### config.mk
export PLATFORM = ihp-sg13g2
export DESIGN_NAME = ucisc_debug_ctrl
export DESIGN_NICKNAME = d
export VERILOG_FILES = /design/src/rtl/ucisc_debug_pkg.sv /design/src/rtl/ucisc_debug_ctrl_bp_match.sv /design/src/rtl/ucisc_debug_ctrl.sv
export SDC_FILE = /design/constraint.sdc
export NUM_CORES = 1
export LEC_CHECK = 0
export ABC_AREA = 1
export BUFFER_PORTS_ARGS = -buffer_cell sg13g2_buf_2
export CAP_MARGIN = 20
export CELL_PAD_IN_SITES_DETAIL_PLACEMENT = 0
export CELL_PAD_IN_SITES_GLOBAL_PLACEMENT = 1
export CORE_AREA = 30 30 147 265
export DETAILED_ROUTE_END_ITERATION = 7
export DIE_AREA = 0 0 177 295
export PLACE_DENSITY = 0.62
export SLEW_MARGIN = 10
export SYNTH_ARGS = -nofsm -noshare
export SYNTH_HDL_FRONTEND = slang
export SYNTH_HIERARCHICAL = 1
export SYNTH_SLANG_ARGS = --single-unit
### constraint.sdc
create_clock -name clock_input -period 3.1 [get_ports clock_input]
set_input_delay 0.465 -clock clock_input [delete_from_list [all_inputs] [get_ports clock_input]]
set_output_delay 0.465 -clock clock_input [all_outputs]
set_load 0.02 [all_outputs]
### src/rtl/ucisc_debug_pkg.sv
// Shared opcodes and run-control states for the uCISC debug controller.
package ucisc_debug_pkg;

   localparam logic [2:0] OP_HALT        = 3'd0;
   localparam logic [2:0] OP_RESUME      = 3'd1;
   localparam logic [2:0] OP_STEP        = 3'd2;
   localparam logic [2:0] OP_SET_BP      = 3'd3;
   localparam logic [2:0] OP_CLR_BP      = 3'd4;
   localparam logic [2:0] OP_PEEK        = 3'd5;
   localparam logic [2:0] OP_READ_PC     = 3'd6;
   localparam logic [2:0] OP_READ_ICOUNT = 3'd7;

   typedef enum logic [1:0] {
      ST_RUN  = 2'd0,
      ST_HALT = 2'd1,
      ST_STEP = 2'd2
   } dbg_state_t;

endpackage

### src/rtl/ucisc_debug_ctrl_bp_match.sv
// Breakpoint register bank: per-slot address and enable, with a combinational
// "current pc hits an enabled slot" output.
module ucisc_bp_match
   import ucisc_debug_pkg::*;
#(
   parameter int WIDTH       = 16,
   parameter int BREAKPOINTS = 2
) (
   input  logic             clk,
   input  logic             reset,
   input  logic             i_wr_en,
   input  logic             i_wr_set,
   input  logic [7:0]       i_wr_sel,
   input  logic [WIDTH-1:0] i_wr_addr,
   input  logic [WIDTH-1:0] i_pc,
   output logic             o_match
);

   logic [WIDTH-1:0]       r_addr [BREAKPOINTS];
   logic [BREAKPOINTS-1:0] r_en;

   // A clear only drops the enable; the stale address is harmless.
   always_ff @(posedge clk) begin
      if (reset) begin
         r_en <= '0;
         for (int i = 0; i < BREAKPOINTS; i++) begin
            r_addr[i] <= '0;
         end
      end else if (i_wr_en) begin
         for (int i = 0; i < BREAKPOINTS; i++) begin
            if (i_wr_sel == 8'(i)) begin
               r_en[i] <= i_wr_set;
               if (i_wr_set) begin
                  r_addr[i] <= i_wr_addr;
               end
            end
         end
      end
   end

   always_comb begin
      o_match = 1'b0;
      for (int i = 0; i < BREAKPOINTS; i++) begin
         if (r_en[i] && (r_addr[i] == i_pc)) begin
            o_match = 1'b1;
         end
      end
   end

endmodule

### src/rtl/ucisc_debug_ctrl.sv
// Run-control unit for the uCISC CPU: gates the per-step clock enable and
// serves halt/resume/step, breakpoints, peeks and an instruction counter.
module ucisc_debug_ctrl
   import ucisc_debug_pkg::*;
#(
   parameter int WIDTH        = 16,
   parameter int STEP_BITS    = 2,
   parameter int CHANNELS     = 4,
   parameter int BREAKPOINTS  = 2,
   parameter bit START_HALTED = 1'b0
) (
   input  logic                      clock_input,
   input  logic                      reset,
   input  logic [STEP_BITS-1:0]      step,
   input  logic [WIDTH-1:0]          pc,
   input  logic [CHANNELS*WIDTH-1:0] peek_data,
   output logic                      cpu_en,
   output logic                      halted,
   output logic [WIDTH-1:0]          icount,
   input  logic                      cmd_valid,
   output logic                      cmd_ready,
   input  logic [2:0]                cmd_op,
   input  logic [7:0]                cmd_sel,
   input  logic [WIDTH-1:0]          cmd_arg,
   output logic                      rsp_valid,
   input  logic                      rsp_ready,
   output logic [WIDTH-1:0]          rsp_data,
   output logic [1:0]                o_dbg_state
);

   localparam dbg_state_t RESET_STATE = START_HALTED ? ST_HALT : ST_RUN;

   dbg_state_t       r_state;
   dbg_state_t       w_state_nxt;
   logic             r_skip;
   logic [WIDTH-1:0] r_icount;
   logic             r_rsp_valid;
   logic [WIDTH-1:0] r_rsp_data;

   logic             w_step_first;
   logic             w_step_last;
   logic             w_cmd_acc;
   logic             w_bp_any;
   logic             w_bp_hit;
   logic             w_cpu_en;
   logic             w_bp_sel_ok;
   logic             w_bp_wr;
   logic             w_skip_set;
   logic [WIDTH-1:0] w_peek;
   logic [WIDTH-1:0] w_halt_flag;
   logic [WIDTH-1:0] w_rsp_nxt;

   // Handshakes: a command transfers on an edge where cmd_valid && cmd_ready;
   // a response transfers where rsp_valid && rsp_ready, and rsp_valid/rsp_data
   // hold steady until then. Only one response is ever outstanding.
   assign w_cmd_acc    = cmd_valid && !r_rsp_valid;
   assign w_step_first = (step == '0);
   assign w_step_last  = (step == '1);
   assign w_bp_sel_ok  = (cmd_sel < 8'(BREAKPOINTS));
   assign w_bp_wr      = w_cmd_acc && w_bp_sel_ok
                         && ((cmd_op == OP_SET_BP) || (cmd_op == OP_CLR_BP));
   assign w_skip_set   = w_cmd_acc && (r_state == ST_HALT)
                         && ((cmd_op == OP_RESUME) || (cmd_op == OP_STEP));

   // The match stays combinational so the trapped instruction never starts.
   assign w_bp_hit = (r_state == ST_RUN) && w_step_first && !r_skip && w_bp_any;

   ucisc_bp_match #(
      .WIDTH       (WIDTH),
      .BREAKPOINTS (BREAKPOINTS)
   ) u_bp_match (
      .clk       (clock_input),
      .reset     (reset),
      .i_wr_en   (w_bp_wr),
      .i_wr_set  (cmd_op == OP_SET_BP),
      .i_wr_sel  (cmd_sel),
      .i_wr_addr (cmd_arg),
      .i_pc      (pc),
      .o_match   (w_bp_any)
   );

   always_comb begin
      w_cpu_en = 1'b0;
      case (r_state)
         ST_RUN:  w_cpu_en = !w_bp_hit;
         ST_STEP: w_cpu_en = 1'b1;
         default: w_cpu_en = 1'b0;
      endcase
   end

   always_comb begin
      w_state_nxt = r_state;
      case (r_state)
         ST_RUN:  if (w_bp_hit) w_state_nxt = ST_HALT;
         ST_STEP: if (w_step_last) w_state_nxt = ST_HALT;
         default: w_state_nxt = r_state;
      endcase
      if (w_cmd_acc) begin
         case (cmd_op)
            OP_HALT:   w_state_nxt = ST_HALT;
            OP_RESUME: if (r_state == ST_HALT) w_state_nxt = ST_RUN;
            OP_STEP:   if (r_state == ST_HALT) w_state_nxt = ST_STEP;
            default:   ;
         endcase
      end
   end

   always_comb begin
      w_peek = '0;
      for (int k = 0; k < CHANNELS; k++) begin
         if (cmd_sel == 8'(k)) begin
            w_peek = peek_data[k*WIDTH +: WIDTH];
         end
      end
   end

   assign w_halt_flag = {{(WIDTH-1){1'b0}}, (w_state_nxt == ST_HALT)};

   always_comb begin
      w_rsp_nxt = '0;
      case (cmd_op)
         OP_HALT, OP_RESUME, OP_STEP: w_rsp_nxt = w_halt_flag;
         OP_SET_BP, OP_CLR_BP:        if (w_bp_sel_ok) w_rsp_nxt = w_halt_flag;
         OP_PEEK:                     w_rsp_nxt = w_peek;
         OP_READ_PC:                  w_rsp_nxt = pc;
         OP_READ_ICOUNT:              w_rsp_nxt = r_icount;
         default:                     w_rsp_nxt = '0;
      endcase
   end

   always_ff @(posedge clock_input) begin
      if (reset) begin
         r_state     <= RESET_STATE;
         r_skip      <= 1'b0;
         r_icount    <= '0;
         r_rsp_valid <= 1'b0;
         r_rsp_data  <= '0;
      end else begin
         r_state <= w_state_nxt;
         // Skip lets a resumed breakpoint instruction start, then re-arms.
         if (w_skip_set) begin
            r_skip <= 1'b1;
         end else if (w_cpu_en && w_step_first) begin
            r_skip <= 1'b0;
         end
         if (w_cpu_en && w_step_last) begin
            r_icount <= r_icount + 1'b1;
         end
         if (w_cmd_acc) begin
            r_rsp_valid <= 1'b1;
            r_rsp_data  <= w_rsp_nxt;
         end else if (rsp_ready) begin
            r_rsp_valid <= 1'b0;
         end
      end
   end

   assign cpu_en      = w_cpu_en;
   assign halted      = (r_state == ST_HALT);
   assign icount      = r_icount;
   assign cmd_ready   = !r_rsp_valid;
   assign rsp_valid   = r_rsp_valid;
   assign rsp_data    = r_rsp_data;
   assign o_dbg_state = r_state;

endmodule

Word level (Yosys, flattened, before mapping). Memory sizes are Yosys's and may differ from the RTL's. Cells that the tools add are included.

Add/sub/neg operators: 1. $mul: 0. Divide/modulo/power cells: 0. Magnitude comparators: 1. Equality and inequality tests: 16. Shift operators: 0. Muxes and demuxes: 33. Bitwise gates (word level): 2. Reduce and logical (&&, ||, !) cells: 27.

Operator list (count): $mux 16 (6); $pmux 16 s5 (1); $eq 16x16->1 (2); $mux 1 (18); $add 16x1->16 const B (1); $eq 8x2->1 const B (2); $eq 3x3->1 const B (4); $logic_and 1x1->1 (12); $mux 2 (5); $eq 8x1->1 const B (1); $logic_not 8->1 (1); $lt 8x2->1 const B (1); $eq 3x2->1 const B (2); $pmux 2 s3 (1); $eq 2x1->1 const B (2); $eq 2x2->1 const B (2); $logic_not 2->1 (2); $pmux 2 s2 (1); $reduce_and 2->1 (2); $reduce_bool 2->1 (2); $eq 3x1->1 const B (1); $logic_not 1->1 (3); $logic_not 3->1 (1); $reduce_or 3->1 (1); 4 further kinds (6).

Bits in registers: 38. Bits in latches: 0. RAM bits: 32. ROM bits: 0. Logic and storage cells: 88. Memories: 1.

Memory list: u_bp_match.r_addr (words 2, width 16, rd ports 2, clocked after memory_dff 0, write ports 2, RTL line ucisc_debug_ctrl_bp_match.sv:19) `logic [WIDTH-1:0] r_addr [BREAKPOINTS];`.

Logic depth before layout (Yosys ltp). Gate-level depths: netlist of run 1. An unclocked memory read counts as a cell.

Depth after elaboration: 14. Gate-level depth with buffers: 16. Mapped depth without buffers: 16.

Hierarchy. Netlist of run 1, hierarchy kept.

By module, submodules not included: ucisc_debug_ctrl (instances 1, cells an instance 278, area each 3981.4 µm², sequential area each 1763.6 µm²); ucisc_bp_match (instances 1, cells an instance 309, area each 3957.2 µm², sequential area each 1665.6 µm²).

Least setup slack after synthesis of run 1. OpenSTA, ideal clock, no wires.

Path type: input to register. From: input port cmd_sel[7]. To: memory u_bp_match.r_addr[0][2]. Library setup time: 118 ps. Arrival: 1539 ps. Data required time: 2982 ps. Path slack: 1443 ps. Cell stages on the path: 13. Buffers on the path: 2. Cell sequence: nor2_1 nand2_1 nor4_1 o21ai_1 nor2_1 nand3_1 nor2_2 nand3_1 buf_4 buf_16 nor2b_2 nand2_1 nand2_1.

RTL lines: from (decl) (RTL line ucisc_debug_ctrl.sv:23) `input logic [7:0] cmd_sel,`; to (decl) (RTL line ucisc_debug_ctrl_bp_match.sv:19).

==> results of run 1 <==
## power by group through the flow
stage	Clock (W)	Sequential, W	Combinational, W
5_1_grt	0.00117	0.00125	0.000201
3_3_place_gp	0	0.00126	0.000181
6_report	0.00111	0.00125	0.000181
4_1_cts	0.00113	0.00125	0.000182
3_5_place_dp	0	0.00126	0.000182
2_1_floorplan	0	0.00127	0.0000717
## sequential cells by signal (all words and copies together), names as in the netlist
| signal | cells |
|---|---|
| rsp_data | 16 |
| u_bp_match/r_addr | 32 |
| rsp_valid | 1 |
| r_skip | 1 |
| icount | 16 |
| u_bp_match/r_en | 2 |
| o_dbg_state | 2 |
## routing by layer
layer   vias to the layer above  global-route usage (%)  wire, um
Metal1                     2461                       -         -
Metal2                     2051                    14.8     12200
Metal3                       39                    11.1     12300
Metal4                        0                       0       208
Metal5                        -                       0         0
## per-stage QoR
stage	hold slack (ps)	setup slack, ps	cell area, sq um	utilization, %	power (W)
floorplan	271	1440	8430	-	0.00134
global placement	294	812	9790	35.8	0.00144
detailed placement	295	768	9790	35.8	0.00144
CTS	303	1070	10600	38.8	0.00256
global route	328	846	10600	38.8	0.00262
finish	302	1090	10600	38.8	0.00254
## critical path, stage by stage
cell and delay [ps]:
buf_2 70, nor2_1 60, nand2_1 70, nor4_1 230
o21ai_1 110, nor2_1 130, nand3_1 130, nor2_2 100
nand3_1 300, buf_1 270, nor2b_1 120, nand2_1 70
nand2_1 40
## worst max path at each step
| stage | start | endpoint | slack (ps) | cells past startpoint |
|---|---|---|---|---|
| CTS | cmd_sel[5] | u_bp_match/r_addr[0][12] | 1070 | 13 |
| global placement | cmd_sel[5] | u_bp_match/r_addr[0][13] | 810 | 13 |
| finish | cmd_sel[4] | u_bp_match/r_addr[0][12] | 1090 | 13 |
| floorplan | cmd_sel[7] | u_bp_match/r_addr[0][2] | 1440 | 13 |
| detailed placement | cmd_sel[5] | u_bp_match/r_addr[0][12] | 770 | 13 |
| global route | cmd_sel[4] | u_bp_match/r_addr[0][13] | 850 | 13 |
## cell type report
type,count,area (sq um)
clock inverters,10,54.4
repair buffers,187,1630
flip-flops and latches,70,3430
fillers,1856,16700
multi-input cells,432,3920
inverters,56,307
clock buffers,17,749
tie cells,70,508
## synthesized netlist by cell type (2+ instances only)
cell and number:
nor3_2 3, buf_1 18, nor2_1 52, tiehi 2, nand2_1 132, nand4_1 3
and2_1 3, nand2b_1 13, inv_1 55, xor2_1 8, nor3_1 24, nor2_2 4
buf_2 4, nor2b_1 13, buf_4 4, nor2b_2 11, o21ai_1 24, nand2_2 2
nand3_1 48, a21oi_1 23, a22oi_1 33, nor4_1 4, a221oi_1 15, a21o_1 15
dfrbpq_1 70
## logic make-up (layout without fill, tap and decap cells)
| kind of cell | Yosys count | after routing | share of synthesized area [%] |
|---|---|---|---|
| buffers and inverters | 83 | 270 | 7.27 |
| AND/OR/NAND/NOR | 314 | 314 | 32.9 |
| XOR/XNOR | 8 | 8 | 1.46 |
| AO/OA/AOI/OAI | 110 | 110 | 15.0 |
| flip-flops | 70 | 70 | 43.2 |
| other | 2 | 70 | 0.183 |
==> impl_metrics.env, run 1 <==
export IMPL_status="complete, but fails checks"
export IMPL_violations="max-fanout violations"
export IMPL_grt_pass1_wl_mm=35.7
export IMPL_gp_congestion=0.614
export IMPL_finalCriticalPeriod_ps=2010
export IMPL_synth_ff_type="dfrbpq_1"
export IMPL_min_to="u_bp_match/r_addr[0][1]"
export IMPL_place_inst=815
export IMPL_drtAntennaViolNets=0
export IMPL_pwr_share_clk_pct=43.7
export IMPL_cp_max_fo=8
export IMPL_clock_path_buffers=2
export IMPL_clkLatencyLatePin_ps=300
export IMPL_leakagePower_nw=1080
export IMPL_swShare_pct=17.3
export IMPL_grt_usage_pct=6.40
export IMPL_ys_seq_area_share_pct=43.2
export IMPL_syn_area_sq_um=7940
export IMPL_instances_no_fill=842
export IMPL_tightest_slew_ps=401
export IMPL_vias=4551
export IMPL_postCtsSetupRepairBufs=0
export IMPL_syn_inst=587
export IMPL_die_y_um=295
export IMPL_min_from="u_bp_match/r_addr[0][1]"
export IMPL_fp_coreArea_sq_um=27300
export IMPL_nNetsFinal=947
export IMPL_postCtsHoldBufs=0
export IMPL_cp_start_kind="primary input"
export IMPL_die_w_um=177
export IMPL_cts_sink_count=70
export IMPL_diodes=0
export IMPL_fin_crit_sh_pct=64.7
export IMPL_cts_htree_levels=4
export IMPL_grt_max_degree=17
export IMPL_yosys_area_top_type="dfrbpq_1"
export IMPL_r2r_end="u_bp_match/r_addr[0][12]"
export IMPL_max_cap_violations=0
export IMPL_numCtsBuffers=17
export IMPL_rr_startpoint="rsp_valid"
export IMPL_first_pass_iters=4
export IMPL_drive_above_1_share_pct=22.4
export IMPL_seqPwrFrac_pct=49.2
export IMPL_maxSlewViolCount=0
export IMPL_cts_tree="built"
export IMPL_detail_route_wl_per_cell_um=29.4
export IMPL_path_class="primary input to register"
export IMPL_hold_class="register to register"
export IMPL_skew_ps=14.7
export IMPL_comb_power_share_pct=7.1
export IMPL_hold_violations=0
export IMPL_syn_avg_cell_area_sq_um=13.5
export IMPL_clock_fmax_ghz=0.499
export IMPL_fp_row_count=62
export IMPL_via_per_inst=5.40
export IMPL_cp_arrival_ps=2170
export IMPL_drtIter0Drc=209
export IMPL_cts_root_buf="buf_8"
export IMPL_synth_seq_cells=70
export IMPL_wirelength_mm=24.8
export IMPL_p_int_w=0.00210
export IMPL_grt_ovfl_total=0
export IMPL_clk_pin_slew_ps=30
export IMPL_hpwl_mm=21.3
export IMPL_worstPathRequired_ps=3270
export IMPL_grt_antenna_before_repair=0
export IMPL_ios=151
export IMPL_tapCellCount=0
export IMPL_drc=0
export IMPL_synth_top_area_share_pct=43.2
export IMPL_whs_path_depth=2
export IMPL_yosysWarnings=4
export IMPL_final_cell_mix="150 x buf_2, 132 x nand2_1, 70 x dfrbpq_1, 70 x tiehi, 65 x inv_1"
export IMPL_cts_resized=0
export IMPL_drv_fanout=1
export IMPL_port_buffers=150
export IMPL_final_common_cell="buf_2"
export IMPL_synthTopCellsByArea="dfrbpq_1 43%, nand2_1 12%, nand3_1 5.5%"
export IMPL_rsz0062_at_grt="false"
export IMPL_r2r_slack_ps=1400
export IMPL_pwr_density_cell_nw_per_um2=240
export IMPL_grt_pass1_vias=4847
export IMPL_max_slew_margin_pct=84.0
export IMPL_reg2regPathDepth=10
export IMPL_ys_types=29
export IMPL_setup_viol=0
export IMPL_switchingPower_w=0.000440
export IMPL_peakVddDrop_v=0.00829
export IMPL_area_delta_synth_final_pct=33.5
export IMPL_fin_setup_tns_ps=0
export IMPL_start_util_pct=29.0
export IMPL_crit_path_end_kind="register"
export IMPL_dieArea_sq_um=52200
(Power assumes the default switching activity.)
==> run 2, diff against run 1 <==
--- a/config.mk
+++ b/config.mk
@@ -13,7 +13,7 @@
 export CORE_AREA = 30 30 147 265
 export DETAILED_ROUTE_END_ITERATION = 7
 export DIE_AREA = 0 0 177 295
-export PLACE_DENSITY = 0.62
+export PLACE_DENSITY = 0.65
 export SLEW_MARGIN = 10
 export SYNTH_ARGS = -nofsm -noshare
 export SYNTH_HDL_FRONTEND = slang
==> constraint.sdc (replaced) <==
create_clock -name clock_input -period 1.8 [get_ports clock_input]
set_input_delay 0.27 -clock clock_input [delete_from_list [all_inputs] [get_ports clock_input]]
set_output_delay 0.27 -clock clock_input [all_outputs]
set_load 0.02 [all_outputs]
==> run 2 against run 1 <==
- the run still ends with max-fanout violations unresolved
- critical path depth down 1
- sequential power increased by 72%
- core utilization is 0.67 points higher
- largest power group unchanged
==> impl_metrics.env, run 2 (synthesis gave the netlist of run 1 again) <==
export IMPL_cp_slowest_cell="dfrbpq_1"
export IMPL_rr_startpoint="icount[0]"
export IMPL_max_cap_violations=0
export IMPL_fp_row_count=62
export IMPL_num_fill_cells=1828
export IMPL_final_common_cell="buf_2"
export IMPL_port_buffers=150
export IMPL_cts_tree="built"
export IMPL_clk_pin_slew_ps=30
export IMPL_clock_path_buffers=2
export IMPL_drive_above_1_share_pct=23.3
export IMPL_cp_arrival_ps=1410
export IMPL_drc=0
export IMPL_worstPathRequired_ps=1530
export IMPL_clkLatencyLatePin_ps=300
export IMPL_via_per_inst=5.42
export IMPL_numCtsBuffers=17
export IMPL_first_pass_iters=5
export IMPL_clock_fmax_ghz=0.597
export IMPL_postCtsSetupRepairBufs=0
export IMPL_top_register="u_bp_match/r_addr"
export IMPL_fp_coreArea_sq_um=27300
export IMPL_drtIter0Drc=232
export IMPL_diodes=0
export IMPL_min_from="reset"
export IMPL_largest_register_ffs=32
export IMPL_leakagePower_nw=1070
export IMPL_drtAntennaViolNets=0
export IMPL_worstSetupStartpoint="u_bp_match/r_addr[0][17]"
export IMPL_cp_max_fo=3
export IMPL_fin_crit_sh_pct=93.1
export IMPL_cts_root_buf="buf_8"
export IMPL_r2r_end="icount[15]"
export IMPL_cp_start_kind="register"
export IMPL_hpwl_mm=21.2
export IMPL_drv_fanout=1
export IMPL_nNetsFinal=965
export IMPL_r2r_slack_ps=260
export IMPL_grt_pass1_wl_mm=35.5
export IMPL_maxSlewViolCount=0
export IMPL_grt_usage_pct=6.36
export IMPL_min_to="u_bp_match/r_en[0]"
export IMPL_reg2regPathDepth=9
export IMPL_path_depth=12
export IMPL_violations="max-fanout violations"
export IMPL_grt_pass1_vias=4801
export IMPL_skew_ps=4.77
export IMPL_dieArea_sq_um=52200
export IMPL_comb_power_share_pct=7.2
export IMPL_crit_chain="inv_1 > nand2_1 > nand2_1 > nor2_1 > nand2_1 > nor2b_1 > nand3_1 > nand2_2 > inv_1 > nor3_1 > a21oi_2 > buf_2"
export IMPL_final_seq_area_sq_um=3430
export IMPL_grt_max_degree=17
export IMPL_vias=4665
export IMPL_grt_antenna_before_repair=0
export IMPL_die_w_um=177
export IMPL_die_y_um=295
export IMPL_crit_path_end_kind="output port"
export IMPL_pwr_share_clk_pct=43.8
export IMPL_whs_path_depth=2
export IMPL_cp_num_buf_inv=3
export IMPL_switchingPower_w=0.000769
export IMPL_tightest_slew_ps=314
export IMPL_hold_violations=0
export IMPL_area_delta_synth_final_pct=35.8
export IMPL_swShare_pct=17.5
export IMPL_seqPwrFrac_pct=49.0
export IMPL_max_slew_margin_pct=87.5
export IMPL_finalCriticalPeriod_ps=1680
export IMPL_gp_congestion=0.611
export IMPL_grt_ovfl_total=0
export IMPL_cts_sink_count=70
export IMPL_rsz0062_at_grt="false"
export IMPL_detail_route_wl_per_cell_um=28.7
export IMPL_wirelength_mm=24.7
export IMPL_crit_family="simple AND/OR/NAND/NOR gates"
export IMPL_final_cell_mix="153 x buf_2, 131 x nand2_1, 70 x tiehi, 69 x dfrbpq_1, 65 x inv_1"
export IMPL_p_int_w=0.00362
export IMPL_start_util_pct=29.0
export IMPL_setup_viol=0
export IMPL_cts_htree_levels=4
export IMPL_hold_class="primary input to register"
export IMPL_tapCellCount=0
export IMPL_multi_input_area_sq_um=3930
export IMPL_path_class="register to output port"
export IMPL_p_total_w=0.00439
export IMPL_slowest_delay_ps=210
export IMPL_status="complete, but fails checks"
export IMPL_crit_path_frequent_cell="nand2_1"
export IMPL_ios=151
export IMPL_pwr_density_cell_nw_per_um2=407
export IMPL_peakVddDrop_v=0.0158
export IMPL_fin_setup_tns_ps=0
==> run 2: worst max-delay path by stage <==
stage and end:
5_1_grt cpu_en, 6_report cpu_en, 4_1_cts cpu_en, 3_5_place_dp u_bp_match/r_addr[0][10], 2_1_floorplan u_bp_match/r_addr[0][2], 3_3_place_gp u_bp_match/r_addr[0][10]
==> run 2: through the flow <==
stage,cell area [sq um],std cells,utilization [%],setup slack [ps],hold WS [ps]
finish,10800,860,39.4,124,176
global route,10800,860,39.4,0.684,156
CTS,10800,860,39.4,77.8,151
detailed placement,9960,833,36.5,61.7,296
global placement,9960,833,36.5,112,294
floorplan,8430,655,-,254,271
==> run 2: final cells by class <==
type	instances	area share (%)
multi-input cells	432	36.4
flip-flops and latches	70	31.8
repair buffers	205	16.7
clock buffers	17	6.95
tie cells	70	4.71
inverters	56	2.84
clock inverters	10	0.505
==> run 2: routing by layer <==
layer	track usage, %	up-vias	routed length (um)
Metal1	-	2500	-
Metal5	0	-	0
Metal3	11.1	61	12500
Metal2	14.6	2104	11600
Metal4	0.0687	0	638
==> run 2: timing repair <==
action,in CTS,in global routing
endpoints found under the setup margin,0,1
resized for setup,0,3
hold buffers,0,0
==> run 2: power groups by stage <==
stage / combinational, W / clock (W) / sequential, W
finish: 0.000315 / 0.00192 / 0.00215
global route: 0.000350 / 0.00203 / 0.00215
CTS: 0.000316 / 0.00196 / 0.00215
detailed placement: 0.000315 / 0 / 0.00217
global placement: 0.000315 / 0 / 0.00217
floorplan: 0.000123 / 0 / 0.00219
